===== config.mk =====
export PLATFORM = asap7
export DESIGN_NAME = kronos_mem_arbiter
export DESIGN_NICKNAME = d
export VERILOG_FILES = /design/src/rtl/kronos_mem_arbiter_pkg.sv /design/src/rtl/kronos_mem_arbiter.sv
export SDC_FILE = /design/constraint.sdc
export NUM_CORES = 1
export LEC_CHECK = 0
export ABC_CLOCK_PERIOD_IN_PS = 110
export BUFFER_PORTS_ARGS = -buffer_cell BUFx2_ASAP7_75t_R
export CAP_MARGIN = 25
export CORE_MARGIN = 0.5
export CORE_UTILIZATION = 21
export CORNER = TC
export CTS_CLUSTER_DIAMETER = 10
export CTS_CLUSTER_SIZE = 25
export DETAILED_ROUTE_END_ITERATION = 12
export PLACE_DENSITY = 0.78
export SYNTH_ARGS = -nofsm -noshare
export SYNTH_HDL_FRONTEND = slang
export SYNTH_SLANG_ARGS = --single-unit

===== constraint.sdc =====
# times in ps, capacitances in fF
create_clock -name clk -period 110 [get_ports clk]
set_clock_uncertainty 5 [all_clocks]
set_input_delay 16.5 -clock clk [delete_from_list [all_inputs] [get_ports clk]]
set_output_delay 16.5 -clock clk [all_outputs]
set_load 2 [all_outputs]

===== src/rtl/kronos_mem_arbiter_pkg.sv =====
// Shared types for the kronos memory arbiter: grant owner encoding and bus widths.
package kronos_mem_arbiter_pkg;

  localparam int unsigned XLEN  = 32;
  localparam int unsigned MASKW = XLEN / 8;

  // Port that won the SRAM in the previous cycle; decodes directly into the grant pulses.
  typedef enum logic [1:0] {
    ARB_NONE  = 2'd0,
    ARB_INSTR = 2'd1,
    ARB_DATA  = 2'd2
  } arb_owner_e;

endpackage


===== src/rtl/kronos_mem_arbiter.sv =====
// kronos_mem_arbiter: shares one single-port synchronous SRAM between the core's
// instruction and data ports. Data wins by default; defining
// KRONOS_ARB_STARVE_GUARD_EN adds a counter that forces an instruction fetch through
// after MAX_STALL consecutive losses.
module kronos_mem_arbiter
  import kronos_mem_arbiter_pkg::*;
#(
  parameter int unsigned MEMSIZE   = 11,
  parameter int unsigned MAX_STALL = 4
) (
  input  logic               clk,
  input  logic               rst,
  input  logic [XLEN-1:0]    instr_addr,
  input  logic               instr_req,
  output logic               instr_gnt,
  output logic [XLEN-1:0]    instr_data,
  input  logic [XLEN-1:0]    data_addr,
  input  logic               data_rd_req,
  input  logic               data_wr_req,
  input  logic [XLEN-1:0]    data_wr_data,
  input  logic [MASKW-1:0]   data_wr_mask,
  output logic               data_gnt,
  output logic [XLEN-1:0]    data_rd_data,
  output logic               mem_en,
  output logic               mem_wren,
  output logic [MEMSIZE-1:0] mem_addr,
  output logic [XLEN-1:0]    mem_wdata,
  output logic [MASKW-1:0]   mem_wmask,
  input  logic [XLEN-1:0]    mem_rdata
);

  arb_owner_e owner;
  arb_owner_e winner;
  logic       data_req;
  logic       force_instr;
  logic       unused_inputs;

  assign data_req = data_rd_req | data_wr_req;

`ifdef KRONOS_ARB_STARVE_GUARD_EN
  localparam int unsigned STALLW = $clog2(MAX_STALL + 1);

  logic [STALLW-1:0] stall_cnt;

  assign force_instr = instr_req && (stall_cnt == STALLW'(MAX_STALL));

  // Count consecutive cycles the fetch loses; saturate at the limit, clear on a win or idle fetch.
  always_ff @(posedge clk) begin
    if (rst) begin
      stall_cnt <= '0;
    end else if (!instr_req || (winner == ARB_INSTR)) begin
      stall_cnt <= '0;
    end else if (stall_cnt != STALLW'(MAX_STALL)) begin
      stall_cnt <= stall_cnt + STALLW'(1);
    end
  end

  assign unused_inputs = ^{instr_addr, data_addr};
`else
  assign force_instr   = 1'b0;
  assign unused_inputs = ^{instr_addr, data_addr, 32'(MAX_STALL)};
`endif

  // Pick this cycle's winner and drive the SRAM request directly from it.
  always_comb begin
    winner   = ARB_NONE;
    mem_en   = 1'b0;
    mem_wren = 1'b0;
    mem_addr = '0;
    if (force_instr) begin
      winner   = ARB_INSTR;
      mem_en   = 1'b1;
      mem_addr = instr_addr[2 +: MEMSIZE];
    end else if (data_req) begin
      winner   = ARB_DATA;
      mem_en   = 1'b1;
      mem_wren = data_wr_req;
      mem_addr = data_addr[2 +: MEMSIZE];
    end else if (instr_req) begin
      winner   = ARB_INSTR;
      mem_en   = 1'b1;
      mem_addr = instr_addr[2 +: MEMSIZE];
    end
  end

  // Remember the winner so its grant lines up with the SRAM read data one cycle later.
  always_ff @(posedge clk) begin
    if (rst) begin
      owner     <= ARB_NONE;
      instr_gnt <= 1'b0;
      data_gnt  <= 1'b0;
    end else begin
      owner     <= winner;
      instr_gnt <= (winner == ARB_INSTR);
      data_gnt  <= (winner == ARB_DATA);
    end
  end

  assign mem_wdata    = data_wr_data;
  assign mem_wmask    = data_wr_mask;
  assign instr_data   = mem_rdata;
  assign data_rd_data = mem_rdata;

endmodule


==> results.tsv <==
stage	metric	value	unit
status	run_status	complete, but fails checks	
status	violations	setup timing	
worst_hold_path	hold_class	input port to register	
power	max-vdd-ir-drop	1990	uV
placed_design	hpwl	299	um
die	io-pin-count	252	
synth	syn_area_per_cell	0.0824	um^2
worst_setup_path	cp-end-kind	output pin	
clocking	root_buffer	BUFx2	
detailed_routing	m3_length	89	um
detailed_routing	drt_iter0_drc	12	
synth	syn_nets	284	
grt	grt_remaining_overflow	0	
power	p_sw_share	27.8	%
finish	layout_common_cells	28 x BUFx2, 13 x BUFx3, 11 x AND2x2, 11 x OA21x2, 9 x AO21x2	
timing	worstMarginPinSlew	35.3	ps
detailed_routing	vias_per_cell	5.50	
job	cap_viol_max_count	0	
grt	grt_pass1_wl	495	um
worst_setup_path	cp_slowest_stage_delay	24	ps
timing	fin_crit_sh	126	%
power	p_comb_share	61.8	%
die	start_util	22.1	%
synth	yosysUniqueCellTypes	11	
synth	yosysWarnings	1	
power	power_density	14300	nW/um^2
die	rows	27	
worst_setup_path	worstPathCellList	BUFx12f > BUFx6f > OA21x2 > AO21x2 > BUFx3	
worst_setup_path	cp_max_fo	6	
detailed_routing	finalWirelength	357	um
timing	relSlewSlack	89.0	%
clocking	clock_sinks	2	
clocking	tritoncts	done	
worst_setup_path	crit_slowest_cell	AO21x2	
grt	gr-usage-all-layers	5.72	%
placed_design	preCtsSetupSlack	-53.7	ps
timing	fmax	7230	MHz
die	fp.dieW	8.60	um
die	core	54.7	um^2
detailed_routing	drtAntennaViolNets	0	
detailed_routing	drcViolationCount	0	
timing	finalHoldViolations	0	
finish	area_delta_synth_final	-7.70	%
placed_design	gp_congestion	0.549	
power	p_int	116	uW
detailed_routing	wl_m2	84	um
power	seqPwrFrac	14.3	%
synth	yosysTopAreaCell	BUFx2	
synth	synth_area	12.1	um^2
finish	nNetsFinal	233	
worst_setup_path	critPathRequiredTime	89	ps
die	fp.dieArea	73.9	um^2
detailed_routing	dr_total_vias	814	
timing	period_minus_slack	138	ps
grt	grt_pass1_vias	867	
power	power.total	160	uW
worst_setup_path	arrival	117	ps
synth	ys_top_cells_by_area	BUFx2 61%, OA21x2 9.3%, AND2x2 7.9%	
worst_setup_path	cp-start-kind	input port	
detailed_routing	drt-wirelength-per-cell	2.41	um
clocking	cts-htree-levels	1	
timing	rsz0062_at_grt	true	
synth	ys_ff_latch	2	
clocking	cts_inserted_buffers	3	
timing	setup_viol	14	
synth	synth_top_area_share	61.4	%
power	leakage	0.0105	uW
worst_setup_path	crit_type	input port to output pin	
clocking	clock_path_buffers	2	
power	p_clk_share	23.9	%
die	die_y	8.60	um
timing	setup_slack	-28.3	ps
detailed_routing	dr.pass1.iters	2	
synth	ys_seq_area_share	4.81	%
finish	layout-drive-gt1-share	88.3	%
clocking	path_clk_slew	7	ps
finish	fillers	259	
synth	synthCells	147	
timing	drv_slew	0	
finish	antenna_cells	0	
finish	final_common_cell	BUFx2	
placed_design	io_buffers	41	
power	switchingPower	44.7	uW
detailed_routing	wl_m4	92	um
timing	whs	9.53	ps
grt	grt_max_degree	14	
-- sequential cells by signal (all words and copies together), names as in the netlist --
register / cells
data_gnt: 1
instr_gnt: 1
-- repair_timing --
item,CTS,global route
resized for setup,37,4
setup buffers,0,1
hold buffers,1,0
hold endpoints to repair,1,0
cloned,2,0
pin swaps,5,3
endpoints found under the setup margin,15,14
-- metrics by stage --
stage          setup TNS [ps]  utilization, %  cells  cell area (um^2)
3_5_place_dp             -629            16.7    141              9.16
4_1_cts                  -359            19.9    147              10.9
5_1_grt                  -393            20.4    148              11.2
6_report                 -352            20.4    148              11.2
2_1_floorplan               0               -    147              12.1
3_3_place_gp             -652            16.7    141              9.16
-- critical path, delay by kind of cell --
family                 cells  cell delay (ps)
buffers and inverters      3               51
AO/OA/AOI/OAI              2               48
-- synth_stat cells --
| cell | count |
|---|---|
| BUFx6f | 3 |
| AND3x1 | 1 |
| DFFHQNx1 | 2 |
| INVx1 | 3 |
| AO21x1 | 2 |
| OR3x1 | 1 |
| AND2x2 | 11 |
| BUFx2 | 102 |
| AO21x2 | 9 |
| OA21x2 | 11 |
| NOR2x1 | 2 |
-- final cells by class --
| cell class | count | area [um^2] | share of cell area, % |
|---|---|---|---|
| tap | 54 | 1.57 | 14.1 |
| multi-input combinational | 37 | 3.53 | 31.6 |
| timing repair buffer | 49 | 5.15 | 46.0 |
| sequential | 2 | 0.583 | 5.22 |
| clock buffer | 3 | 0.219 | 1.96 |
| inverter | 3 | 0.131 | 1.17 |
-- final timing paths --
| path | slack [ps] | cells after the start | end | startpoint |
|---|---|---|---|---|
| min | 10 | 3 | data_gnt | rst |
| max | -28 | 5 | mem_addr[2] | data_wr_req |
-- power groups by stage --
stage / Sequential (uW) / Clock (uW) / Combinational [uW]
2_1_floorplan: 23.2 / 0 / 137
3_3_place_gp: 23.3 / 0 / 76.6
4_1_cts: 22.9 / 39.1 / 95.9
3_5_place_dp: 23.3 / 0 / 76.6
5_1_grt: 22.9 / 40.2 / 104
6_report: 22.9 / 38.3 / 99.2
-- cells by family (layout without fill, tap and decap cells) --
logic type	after synthesis	in the layout	synth area share (%)
buffers and inverters	108	55	66.1
DFF	2	2	4.81
AOI/OAI and AO/OA	22	22	18.3
and+or+nand+nor	15	15	10.8
-- per-layer routing --
layer	up-vias	GRT usage, %	part of all wire (%)
M7	-	0.556	1.1
M6	6	1.97	3.1
M5	19	7.25	21
M4	176	6.98	26
M3	70	6.88	25
M2	292	7.10	24
M1	251	-	-
(Power assumes the default switching activity.)
